<file path="config.mk">
export PLATFORM = ihp-sg13g2
export DESIGN_NAME = uart_tx_engine
export DESIGN_NICKNAME = d
export VERILOG_FILES = /design/src/rtl/uart_tx_engine.sv
export SDC_FILE = /design/constraint.sdc
export NUM_CORES = 1
export LEC_CHECK = 0
export ABC_AREA = 1
export BUFFER_PORTS_ARGS = -buffer_cell sg13g2_buf_2
export CAP_MARGIN = 5
export CORE_MARGIN = 25
export CORE_UTILIZATION = 64
export CTS_CLUSTER_SIZE = 7
export DETAILED_ROUTE_END_ITERATION = 12
export PLACE_DENSITY = 0.95
export SYNTH_ARGS = -nofsm -noshare
export SYNTH_HDL_FRONTEND = slang
export SYNTH_SLANG_ARGS = --single-unit
</file>
<file path="constraint.sdc">
create_clock -name clk -period 4.7 [get_ports clk]
set_input_delay 0.235 -clock clk [delete_from_list [all_inputs] [get_ports clk]]
set_output_delay 0.235 -clock clk [all_outputs]
set_load 0.02 [all_outputs]
</file>
<file path="src/rtl/uart_tx_engine.sv">
// uart_tx_engine
// Transmit controller for the UART. Accepts a byte through a load/ready
// handshake and serialises an 11-bit-time frame onto tx:
//   eight=1 : start(0), d0..d7, P, stop(1)
//   eight=0 : start(0), d0..d6, P, stop(1), stop(1)
// where P is the even/odd parity of the used data bits when pen=1, else 1.
// Each bit is held for K = max(baud_k, 2) clock cycles.
//
// Handshake: txrdy=1 means a byte may be offered. A byte is accepted on a
// rising edge where load=1 and txrdy=1. A load seen while txrdy=0 is
// ignored completely (no queueing, no side effect).
//
// Ports:
//   clk       in   system clock
//   reset     in   asynchronous, active-high reset
//   baud_k    in   bit time in clk cycles (0 and 1 behave as 2)
//   eight     in   1 = 8 data bits, 0 = 7 data bits
//   pen       in   parity enable
//   ohel      in   parity sense, 1 = odd, 0 = even
//   load      in   one-cycle write strobe for out_port
//   out_port  in   byte to transmit
//   tx        out  serial output, idles high (registered)
//   txrdy     out  ready to accept a byte (registered)

module uart_tx_engine (
  input  logic        clk,
  input  logic        reset,
  input  logic [18:0] baud_k,
  input  logic        eight,
  input  logic        pen,
  input  logic        ohel,
  input  logic        load,
  input  logic [7:0]  out_port,
  output logic        tx,
  output logic        txrdy
);

  typedef enum logic [1:0] {
    IDLE  = 2'd0,
    START = 2'd1,
    SHIFT = 2'd2
  } state_t;

  state_t      state;
  logic [7:0]  data_q;
  logic        eight_q;
  logic        pen_q;
  logic        ohel_q;
  logic [18:0] k_q;
  logic [10:0] sr;
  logic [18:0] tick_cnt;
  logic [3:0]  bit_cnt;

  logic [18:0] k_in;
  logic        data_xor;
  logic        par_bit;
  logic [10:0] frame;

  // Divisors below 2 are clamped so every bit lasts at least two cycles.
  assign k_in = (baud_k < 19'd2) ? 19'd2 : baud_k;

  // Frame is built from the latched copies only, so input changes during
  // a frame cannot disturb it.
  always_comb begin
    data_xor = eight_q ? (^data_q) : (^data_q[6:0]);
    par_bit  = pen_q ? (data_xor ^ ohel_q) : 1'b1;
    if (eight_q) frame = {1'b1, par_bit, data_q, 1'b0};
    else         frame = {2'b11, par_bit, data_q[6:0], 1'b0};
  end

  always_ff @(posedge clk or posedge reset) begin
    if (reset) begin
      state    <= IDLE;
      tx       <= 1'b1;
      txrdy    <= 1'b1;
      data_q   <= 8'd0;
      eight_q  <= 1'b0;
      pen_q    <= 1'b0;
      ohel_q   <= 1'b0;
      k_q      <= 19'd2;
      sr       <= '1;
      tick_cnt <= 19'd0;
      bit_cnt  <= 4'd0;
    end else begin
      case (state)
        IDLE: begin
          tx    <= 1'b1;
          txrdy <= 1'b1;
          if (load) begin
            data_q  <= out_port;
            eight_q <= eight;
            pen_q   <= pen;
            ohel_q  <= ohel;
            k_q     <= k_in;
            txrdy   <= 1'b0;
            state   <= START;
          end
        end
        START: begin
          sr       <= frame;
          tx       <= frame[0];
          tick_cnt <= 19'd0;
          bit_cnt  <= 4'd0;
          state    <= SHIFT;
        end
        SHIFT: begin
          if (tick_cnt == k_q - 19'd1) begin
            tick_cnt <= 19'd0;
            if (bit_cnt == 4'd10) begin
              // Last stop bit done: back to idle with tx and txrdy high
              // on the same edge.
              bit_cnt <= 4'd0;
              sr      <= '1;
              tx      <= 1'b1;
              txrdy   <= 1'b1;
              state   <= IDLE;
            end else begin
              bit_cnt <= bit_cnt + 4'd1;
              sr      <= {1'b1, sr[10:1]};
              // sr[1] is the LSB after this shift, so tx tracks it.
              tx      <= sr[1];
            end
          end else begin
            tick_cnt <= tick_cnt + 19'd1;
          end
        end
        default: begin
          state <= IDLE;
          tx    <= 1'b1;
          txrdy <= 1'b1;
        end
      endcase
    end
  end

endmodule

</file>
Word-level counts from Yosys, hierarchy flattened

Index checks and enable logic that the tools add are counted.

Order comparisons: 1
Shift-type cells: 0
Multiply operators: 0
Bitwise gates (word level): 2
Eq/ne operators: 7
Reduce and logical (&&, ||, !) cells: 8
Div/mod/pow operators: 0
Multiplexer cells: 23
Add/sub/neg operators: 3

Operators by type and width:

| operator                                                              | number |
|---|---|
| 19-bit 2-to-1 mux                                                     | 2 |
| 19-bit one-hot mux with 2 select lines                                | 1 |
| 11-bit one-hot mux with 2 select lines                                | 1 |
| 10-bit 2-to-1 mux                                                     | 2 |
| 19-bit by 1-bit adder with 19-bit output, second input constant       | 1 |
| 19-bit equality test                                                  | 1 |
| 19-bit by 2-bit < comparator with 1-bit output, second input constant | 1 |
| 19-bit by 1-bit subtractor with 19-bit output, second input constant  | 1 |
| 11-bit 2-to-1 mux                                                     | 1 |
| 4-bit 2-to-1 mux                                                      | 2 |
| 4-bit one-hot mux with 2 select lines                                 | 1 |
| 8-bit parity                                                          | 1 |
| 1-bit 2-to-1 mux                                                      | 7 |
| 7-bit parity                                                          | 1 |
| 2-bit 2-to-1 mux                                                      | 3 |
| 2-bit != test, second input constant                                  | 3 |
| 2-bit one-hot mux with 3 select lines                                 | 1 |
| 3-bit AND reduction                                                   | 2 |
| 4-bit by 1-bit adder with 4-bit output, second input constant         | 1 |
| 4-bit equality test, second input constant                            | 1 |
| 2-bit AND reduction                                                   | 2 |
| 1-bit one-hot mux with 3 select lines                                 | 1 |
| 2-bit by 1-bit equality test with 1-bit output, second input constant | 1 |
| 2-bit equality test, second input constant                            | 1 |
| other kinds (5)                                                       | 5 |

Output and inout port bits: 2
RAM bits: 0
Latch bits: 0
Bits in read-only memories: 0
Word-level logic and storage cells: 55
Input port bits: 33
Flip-flop bits (word level): 68
Memories: 0

Logic depth before layout (Yosys ltp)

Gate-level depths: netlist (run 1).

Depth after elaboration: 6
Mapped depth: 24
Mapped depth without buffers: 23

Worst setup path after synthesis (run 1)

OpenSTA, ideal clock, no wires.

Kind: register to register
Start point: register k_q[1]
End point: register bit_cnt[1]
Setup slack: 2689 ps
Arrival: 1883 ps
Library setup time: 128 ps
Cell stages (with the launch flop): 17
Path buffers: 1
Period minus slack after synthesis: 2011 ps
Required time: 4572 ps
Cell sequence: dfrbpq_1 inv_2 nor3_2 nand4_1 nor3_2 nand4_1 nor3_2 nand3_1 nor2_1 nand3_1 xnor2_1 nor2_2 nand2_1 nand2_2 nand2_2 buf_4 o21ai_1

Longest elaborated chain between the ends: 4

Ends and longest elaborated chain:

| item                                          | RTL line | text |
|---|---|---|
| start: declaration                            | 49       | `logic [18:0] k_q;` |
| start signal: assignment                      | 94       | `k_q <= k_in;` |
| 19-bit by 1-bit subtractor with 19-bit output | 107      | `if (tick_cnt == k_q - 19'd1) begin` |
| 19-bit equality test                          | 107      |  |
| 2-bit != test (no source line)                | n/a      |  |
| 2-bit AND reduction (no source line)          | n/a      |  |
| end signal: assignment                        | 118      | `bit_cnt <= bit_cnt + 4'd1;` |
| end: declaration                              | 52       | `logic [3:0] bit_cnt;` |

Every way passes these cells.
A chain may end at the register's enable or synchronous reset.

Final worst setup path (run 1)

Start point: register k_q[1]
End point: register sr[2]

Longest elaborated chain between the ends: 4

Ends and longest elaborated chain:

| item                                          | RTL line | text |
|---|---|---|
| 19-bit by 1-bit subtractor with 19-bit output | 107      |  |
| 19-bit equality test                          | 107      |  |
| 2-bit != test (no source line)                | n/a      |  |
| 2-bit AND reduction (no source line)          | n/a      |  |
| end signal: assignment                        | 100      | `sr <= frame;` |
| end signal: assignment                        | 119      | `sr <= {1'b1, sr[10:1]};` |
| end: declaration                              | 50       | `logic [10:0] sr;` |

Every way passes these cells.

==> results of run 1 <==
critical path, cell delays in order, from the launching register on:
cell and delay [ns]:
dfrbpq_1 0.22, inv_2 0.07, nor3_2 0.10, nand4_1 0.29, nor3_2 0.17, nand4_1 0.22, nor3_2 0.14, nand3_1 0.17
nor2_1 0.09, nand3_1 0.15, nand2_1 0.07, nand2_1 0.05, nand2_1 0.05, nor2_2 0.04, nand2_1 0.06, nand2_2 0.10
nand2_2 0.11, buf_1 0.17, buf_1 0.17, nand2_1 0.08, o21ai_1 0.05
registers in the layout (all words and copies together), names as in the netlist:
| signal | flops |
|---|---|
| sr | 9 |
| tx | 1 |
| k_q | 19 |
| ohel_q | 1 |
| state | 2 |
| txrdy | 1 |
| tick_cnt | 19 |
| eight_q | 1 |
| data_q | 8 |
| bit_cnt | 4 |
| pen_q | 1 |
cells in the mapped netlist:
library cell | instances | area (um^2)
nor4_1 | 4 | 43.55
and3_1 | 1 | 12.70
xnor2_1 | 23 | 333.8
nor2_2 | 1 | 10.89
mux2_1 | 5 | 90.72
nor3_1 | 16 | 145.2
inv_1 | 56 | 304.8
xor2_1 | 5 | 72.58
buf_4 | 2 | 29.03
nor2_1 | 29 | 210.5
nand3b_1 | 1 | 12.70
nand2b_1 | 2 | 18.14
inv_2 | 2 | 14.52
nand3_1 | 28 | 254.0
nand2_2 | 2 | 21.77
a22oi_1 | 9 | 97.64
and2_1 | 2 | 18.14
nor3_2 | 3 | 48.99
nor2b_1 | 1 | 9.072
buf_1 | 9 | 65.32
nand4_1 | 7 | 76.20
o21ai_1 | 48 | 435.5
a21oi_1 | 6 | 54.43
or4_1 | 1 | 14.52
dfrbpq_1 | 66 | 3233
nand2_1 | 113 | 820.1
through the flow:
step	util (%)	cell area [um^2]	hold WS [ns]	cells	total power [W]
2_1_floorplan	-	6448	0.2660	442	0.001138
3_3_place_gp	69.67	6837	0.2789	489	0.001187
3_5_place_dp	69.67	6837	0.2817	489	0.001207
4_1_cts	74.45	7305	0.06163	520	0.001640
5_1_grt	74.45	7305	0.04958	520	0.001707
6_report	74.45	7305	0.07367	520	0.001639
per-layer routing:
| layer | vias to the layer above | part of all wire, % | routed length [um] | track usage, % |
|---|---|---|---|---|
| Metal5 | - | 0.12 | 14 | 0 |
| Metal4 | 3 | 7.7 | 935 | 0.5575 |
| Metal3 | 183 | 36 | 4403 | 10.14 |
| Metal2 | 1421 | 56 | 6734 | 21.70 |
| Metal1 | 1632 | - | - | - |
layout by cell type, fill, tap and decap left out, drive strengths merged:
master	count
xor2	5
inv	72
nor3	19
mux2	5
buf	75
and2	2
a21oi	6
nand2	115
nor2b	1
nand3b	1
nor2	30
xnor2	23
a22oi	9
nor4	4
nand2b	2
nand3	28
dfrbpq	66
or4	1
nand4	7
and3	1
o21ai	48
kinds of logic after synthesis:
group	Yosys count	share of synthesized area [%]
mux	5	1.407
simple gates	211	26.62
compound gates	63	9.112
xor+xnor	28	6.303
flops	66	50.14
buf+inv	69	6.416
worst max path at each step:
stage / end / slack, ns
floorplan: bit_cnt[1] / 2.69
global placement: sr[2] / 2.30
detailed placement: sr[4] / 2.09
CTS: sr[2] / 2.07
global route: sr[2] / 1.64
finish: sr[2] / 2.01
cell type report:
| cell class | instances | area [um^2] | share of cell area [%] |
|---|---|---|---|
| clock buffers | 17 | 391.9 | 5.365 |
| inverters | 58 | 319.3 | 4.372 |
| flip-flops and latches | 66 | 3233 | 44.26 |
| clock inverters | 14 | 76.20 | 1.043 |
| repair buffers | 58 | 482.6 | 6.607 |
| multi-input cells | 307 | 2801 | 38.35 |
power by group through the flow:
stage                     sequential, W  combinational [W]  clock, W
final                          0.000959           0.000253  0.000427
after detailed placement       0.000964           0.000243         0
after floorplan                0.000948           0.000190         0
after CTS                      0.000959           0.000251  0.000431
after global routing           0.000968           0.000282  0.000457
after global placement         0.000958           0.000229         0
==> flow_metrics.tcl, run 1 <==
set metrics [dict create \
    p_int_w 0.001278 \
    cts_setup_buffers 0 \
    sw_frac_of_total_pct 22.03 \
    coreArea_um2 9812 \
    drtIter0Drc 321 \
    drv_slew 0 \
    worstPathArrival_ns 2.88 \
    worstHoldEndpoint "data_q[4]" \
    reg2reg_to "sr[2]" \
    clk_root_buffer_cell "buf_4" \
    cts_buffer_depth 2 \
    wire_per_inst_um 23.25 \
    grt-ovfl-total 0 \
    fmax_mhz 372.2 \
    cts_tree "built" \
    worstSetupStartpointType "flop" \
    grt_start_max_net_pins 17 \
    synth_cell_type_count 26 \
    synth-seq-area-share_pct 50.14 \
    drv_fanout 1 \
    start_util_pct 65.72 \
    status "complete, but fails checks" \
    insertion_delay_ns 0.33 \
    first_global_vias 3047 \
    die_height_um 150.4 \
    reg2reg_from "k_q[1]" \
    finClkSkew_ns 0.004276 \
    die_area_um2 22610 \
    worstMarginPinSlew_ns 0.3662 \
    cts_buffers 17 \
    htreeDepth 4 \
    fin_nets 541 \
    crit_start "k_q[1]" \
    setup_violations 0 \
    hold_buffers 0 \
    p_switching_w 0.0003611 \
    syn_area_per_cell_um2 14.59 \
    cts_sinks 66 \
    setup_tns_ns 0 \
    critical_path.endpoint_type "flop" \
    synth_nets 475 \
    syn_inst 442 \
    grtUsageTotal_pct 7.733 \
    leakagePower_nw 205.7 \
    fin_ws_ns 2.014 \
    via_per_inst 6.229 \
    violations "max-fanout violations" \
    drtPass1Iterations 5 \
    required_ns 4.90 \
    tapCellCount 0 \
    yosysWarnings 1 \
    place_hpwl_um 9202 \
    rsz0062_at_grt "false" \
    worst-r2r-cell-count 20 \
    hold_viol 0 \
    antennaDiodeCount 0 \
    row_count 26 \
    syn2layout_area_growth_pct 13.28 \
    power_density_nw_per_um2 224.4 \
    port_buffers 34 \
    drc 0 \
    path_clk_slew_ns 0.03 \
    maxSlewHeadroom_pct 85.40 \
    ant_nets 0 \
    die_w_um 150.4 \
    dp_slack_ns 2.090 \
    seq_power_share_pct 58.5 \
    period_share_pct 57.16 \
    whs_path_depth 3 \
    combPwrFrac_pct 15.4 \
    routed_wl_um 12090 \
    vdd_drop_max_mv 3.663 \
    ios 35 \
    place_congestion 0.4831 \
    ys_ff_latch 66 \
    worstPathMaxFanout 8 \
    r2r_slack_ns 2.01 \
    antenna_found_initial 0 \
    cap_violations 0 \
    power_frac_clock_pct 26.0 \
    grt_pass1_wl_um 19560 \
    hold_class "in -> reg" \
    worstHoldStart "out_port[4]" \
    nFillCells 411 \
    vias 3239 \
    drive_gt1_share_pct 11.35 \
    min_period_ns 2.686 \
    cts_resized 0 \
    syn_area_um2 6448 \
    path_class "reg -> reg" \
]
(Power assumes the default switching activity.)
==> run 2, diff against run 1 <==
Settings changed: ABC_AREA 1 to 0, CORE_UTILIZATION 64 to 60, PLACE_DENSITY 0.95 to 0.9.
Clock period 4.7 ns to 2.5 ns, I/O delays scaled along.
==> flow_metrics.tcl, run 2 <==
set metrics [dict create \
    status "complete, but fails checks" \
    violations "max-fanout violations" \
    synth_area_leaders "dfrbpq_1, mux2_1, xnor2_1" \
    syn_area_um2 6975 \
    synth_nets 439 \
    nFillCells 424 \
    yosysWarnings 1 \
    htreeDepth 4 \
    insertion_delay_ns 0.33 \
    cts_sinks 66 \
    required_ns 2.69 \
    die_area_um2 24910 \
    cts_buffer_depth 2 \
    setup_violations 0 \
    cts_resized 0 \
    tapCellCount 0 \
    min_period_ns 2.253 \
    vdd_drop_max_mv 5.458 \
    drive_gt1_share_pct 13.89 \
    wire_per_inst_um 31.37 \
    final_util_pct 72.17 \
    reg.largest.list "k_q: 19 flops, tick_cnt: 19 flops, sr: 9 flops" \
    reg2reg_to "sr[5]" \
    grt_pass1_wl_um 24040 \
    fmax_mhz 443.9 \
    ant_nets 0 \
    finClkSkew_ns 0.006688 \
    final_area_um2 8176 \
    grt-ovfl-total 0 \
    critical_path.endpoint_type "flop" \
    synth_top_cell_by_area "dfrbpq_1" \
    antennaDiodeCount 0 \
    ys_ff_latch 66 \
    row_count 28 \
    drtIter0Drc 407 \
    synth_cell_type_count 37 \
    crit_start "k_q[1]" \
    worstHoldEndpoint "state[0]" \
    setup_tns_ns 0 \
    worst-r2r-cell-count 10 \
    clk_root_buffer_cell "buf_4" \
    routed_wl_um 15810 \
    antenna_found_initial 0 \
    mostFrequentLayoutCells "dfrbpq_1, buf_2, nand2_1" \
    layout_commonest_cell "dfrbpq_1" \
    r2r_slack_ns 0.25 \
    worstPathArrival_ns 2.44 \
    total_power_w 0.003128 \
    maxSlewHeadroom_pct 86.12 \
    yosys-top-cells-count "dfrbpq_1, nand2_1, mux2_1, nor2_1, xnor2_1" \
    ios 35 \
    port_buffers 34 \
    synthMostInstantiatedCell "dfrbpq_1" \
    post_dp_cell_area_um2 7218 \
    cts_tree "built" \
    hold_buffers 28 \
    reg2reg_from "k_q[1]" \
    seq_area_um2 3233 \
    rsz0062_at_grt "false" \
    grt_start_max_net_pins 17 \
    place_congestion 0.4921 \
    die_height_um 157.8 \
    worstHoldStart "load" \
    worstPathMaxFanout 8 \
    cap_violations 0 \
    synth-seq-area-share_pct 46.36 \
    period_share_pct 90.12 \
    whs_path_depth 3 \
    path_clk_slew_ns 0.04 \
    hold_class "in -> reg" \
    start_util_pct 61.56 \
    drv_slew 0 \
    power_density_nw_per_um2 382.6 \
    multi_input_area_um2 3397 \
    worstSetupStartpointType "flop" \
    synthDominantCellAreaShare_pct 46.36 \
    syn_area_per_cell_um2 17.18 \
    drtPass1Iterations 5 \
    hold_viol 0 \
    fin_nets 525 \
    place_hpwl_um 9667 \
    syn_inst 406 \
    cts_buffers 17 \
    drc 0 \
    worstMarginPinSlew_ns 0.3481 \
    cts_setup_buffers 0 \
    vias 3584 \
    path_class "reg -> reg" \
    syn2layout_area_growth_pct 17.22 \
    coreArea_um2 11330 \
    yosys_most_used_dff "dfrbpq_1" \
    leakagePower_nw 271.2 \
    via_per_inst 7.111 \
    drv_fanout 1 \
    grtUsageTotal_pct 8.817 \
    first_global_vias 3443 \
    die_w_um 157.8 \
]
==> run 2: worst max-delay path, cell delays in order (launching register included) <==
cell	delay, ns
dfrbpq_1	0.23
nor2b_2	0.21
nand3_1	0.19
nor4_1	0.29
xnor2_1	0.19
or4_1	0.26
nor4_2	0.18
buf_1	0.20
buf_1	0.19
nor3_1	0.08
a221oi_1	0.09
==> run 2: logic make-up (layout without fill, tap and decap cells) <==
logic type      count (synthesis)  count (layout)  synth area share, %
mux                            31              31                8.091
simple gates                  175             175                23.93
xor+xnor                       42              42                8.741
flops                          66              66                46.36
buf+inv                        39             137                4.943
compound gates                 53              53                7.931
==> run 2: worst max-delay path by stage <==
stage                  end  slack [ns]  cells after the start
4_1_cts              sr[5]        0.55                     10
6_report             sr[5]        0.25                     10
3_3_place_gp         sr[5]        0.68                     10
3_5_place_dp         sr[6]        0.58                     10
5_1_grt              sr[3]        0.11                     10
2_1_floorplan  tick_cnt[6]        0.81                     11
==> run 2: layout make-up <==
type,instances,area share [%]
clock inverter,14,0.9321
multi-input combinational,301,41.54
sequential,66,39.55
timing repair buffer,92,12.25
inverter,14,0.9321
clock buffer,17,4.794
==> run 2: power breakdown <==
| group | switching [W] | internal, W |
|---|---|---|
| sequential | 0.000133 | 0.00163 |
| combinational | 0.000263 | 0.000282 |
| clock | 0.000317 | 0.000499 |
==> run 2: stage by stage <==
stage	setup slack (ns)	std cells	hold WS, ns
after floorplan	0.8069	406	0.2067
after global placement	0.6768	443	0.2902
after detailed placement	0.5788	443	0.2931
after CTS	0.5529	502	0.007845
after global routing	0.1054	504	0.1807
final	0.2470	504	0.1791
==> run 2: layer usage <==
layer   routed length (um)  GRT usage [%]  vias to the layer above
Metal5                  54              0                        -
Metal4                1936          2.070                       11
Metal3                5707          11.33                      265
Metal2                8112          23.61                     1649
Metal1                   -              -                     1659
==> run 3, diff against run 2 <==
Settings changed: CORE_UTILIZATION 60 to 54, HOLD_SLACK_MARGIN set to 0.12, PLACE_DENSITY 0.9 to 0.86.
Clock period 2.5 ns to 1.9 ns, I/O delays scaled along.
==> flow_metrics.tcl, run 3 (synthesis gave the netlist of run 2 again) <==
set metrics [dict create \
    status "complete, but fails checks" \
    violations "max-fanout violations" \
    power_density_nw_per_um2 490.4 \
    cp_num_buf_inv 3 \
    post_dp_cell_area_um2 7279 \
    hold_class "in -> reg" \
    leakagePower_nw 318.0 \
    drtIter0Drc 320 \
    worstPathMaxFanout 8 \
    drive_gt1_share_pct 15.13 \
    fin_ws_ns 0.03224 \
    worstSetupStartpointType "flop" \
    dp_slack_ns 0.06026 \
    tapCellCount 0 \
    htreeDepth 4 \
    clk_root_buffer_cell "buf_4" \
    grt_pass1_wl_um 22230 \
    mostFrequentLayoutCells "dfrbpq_1, buf_2, buf_1" \
    cts_buffers 17 \
    drv_slew 0 \
    min_period_ns 1.868 \
    first_global_vias 3320 \
    drtPass1Iterations 4 \
    cts_sinks 66 \
    grtUsageTotal_pct 7.391 \
    ant_nets 0 \
    drv_fanout 1 \
    critPathTopFamily "simple AND/OR/NAND/NOR gates" \
    grt_start_max_net_pins 17 \
    worst-r2r-cell-count 11 \
    reg.largest.list "k_q: 19 flops, tick_cnt: 19 flops, sr: 9 flops" \
    coreArea_um2 12370 \
    grt-ovfl-total 0 \
    cts_buffer_depth 2 \
    vias 3470 \
    cts_tree "built" \
    vdd_drop_max_mv 8.036 \
    antennaDiodeCount 0 \
    cp_cell_sequence "nor3_2, nand3_1, buf_1, nor3_1, xnor2_1, a21o_1, nor4_2, buf_2, buf_2, nor3_1, a221oi_1" \
    fmax_mhz 535.4 \
    final_util_pct 67.67 \
    place_hpwl_um 9642 \
    via_per_inst 6.648 \
    maxSlewHeadroom_pct 87.41 \
    place_congestion 0.4943 \
    whs_path_depth 3 \
    period_share_pct 98.30 \
    die_w_um 163.6 \
    cpMaxStageDelayCell "dfrbpq_1" \
    insertion_delay_ns 0.33 \
    required_ns 2.08 \
    fin_nets 543 \
    path_clk_slew_ns 0.03 \
    port_buffers 34 \
    finClkSkew_ns 0.005612 \
    hold_viol 0 \
    critical_path.endpoint_type "flop" \
    die_height_um 163.6 \
    setup_violations 0 \
    drc 0 \
    row_count 29 \
    layout_commonest_cell "dfrbpq_1" \
    syn2layout_area_growth_pct 19.98 \
    cp_num_cells 11 \
    final_area_um2 8368 \
    start_util_pct 56.40 \
    die_area_um2 26780 \
    slowest_delay_ns 0.24 \
    routed_wl_um 14240 \
    worstPathArrival_ns 2.05 \
    worstMarginPinSlew_ns 0.3157 \
    wire_per_inst_um 27.27 \
    antenna_found_initial 0 \
    cap_violations 0 \
    ios 35 \
    path_class "reg -> reg" \
]
-- run 3: metal layers --
metal	part of all wire, %	GRT usage [%]	wire (um)	vias to the layer above
Metal2	54	20.20	7639	1581
Metal4	7.8	0.2907	1112	10
Metal3	38	10.28	5391	181
Metal5	0.67	0	95	-
Metal1	-	-	-	1698
-- run 3: layout make-up --
cell class                 count  area, um^2
clock inverter                14       76.20
timing repair buffer         110        1161
fill                         528        3997
multi-input combinational    301        3429
inverter                      14       76.20
clock buffer                  17       391.9
sequential                    66        3233
-- run 3: what timing repair did --
item,in CTS,in global routing
hold buffers,32,0
endpoints found under the setup margin,0,24
setup buffers,0,9
gates resized for setup,0,3
hold endpoints to repair,36,0
-- run 3: path summary, 6_finish.rpt --
check                          start            to  slack (ns)
max in group asynchronous      reset  tick_cnt[12]        0.88
max reg2reg                   k_q[6]         sr[3]        0.03
min reg2reg                    sr[7]         sr[6]        0.32
max                           k_q[6]         sr[3]        0.03
min in group asynchronous      reset         sr[4]        0.50
min                        baud_k[1]        k_q[1]        0.29
-- run 3: metrics by stage --
| step | std cells | setup TNS [ns] | power [W] | hold WS [ns] |
|---|---|---|---|---|
| after floorplan | 406 | 0 | 0.002819 | 0.1767 |
| after global placement | 450 | 0 | 0.002917 | 0.2648 |
| after detailed placement | 450 | 0 | 0.002964 | 0.2616 |
| after CTS | 513 | 0 | 0.004067 | 0.2746 |
| after global routing | 522 | -0.5650 | 0.004269 | 0.2716 |
| final | 522 | 0 | 0.004104 | 0.2928 |
-- run 3: worst reg2reg max path: stages, from the launching register on --
cell and delay, ns:
dfrbpq_1 0.24, nor3_2 0.19, nand3_1 0.16, buf_1 0.12
nor3_1 0.17, xnor2_1 0.12, a21o_1 0.15, nor4_2 0.17
buf_2 0.14, buf_2 0.12, nor3_1 0.05, a221oi_1 0.09
-- run 3: where the power goes --
part           total [W]  switching (W)  internal, W
sequential       0.00232       0.000173      0.00215
clock            0.00107       0.000419     0.000656
combinational   0.000707       0.000325     0.000382
total            0.00410       0.000916      0.00319
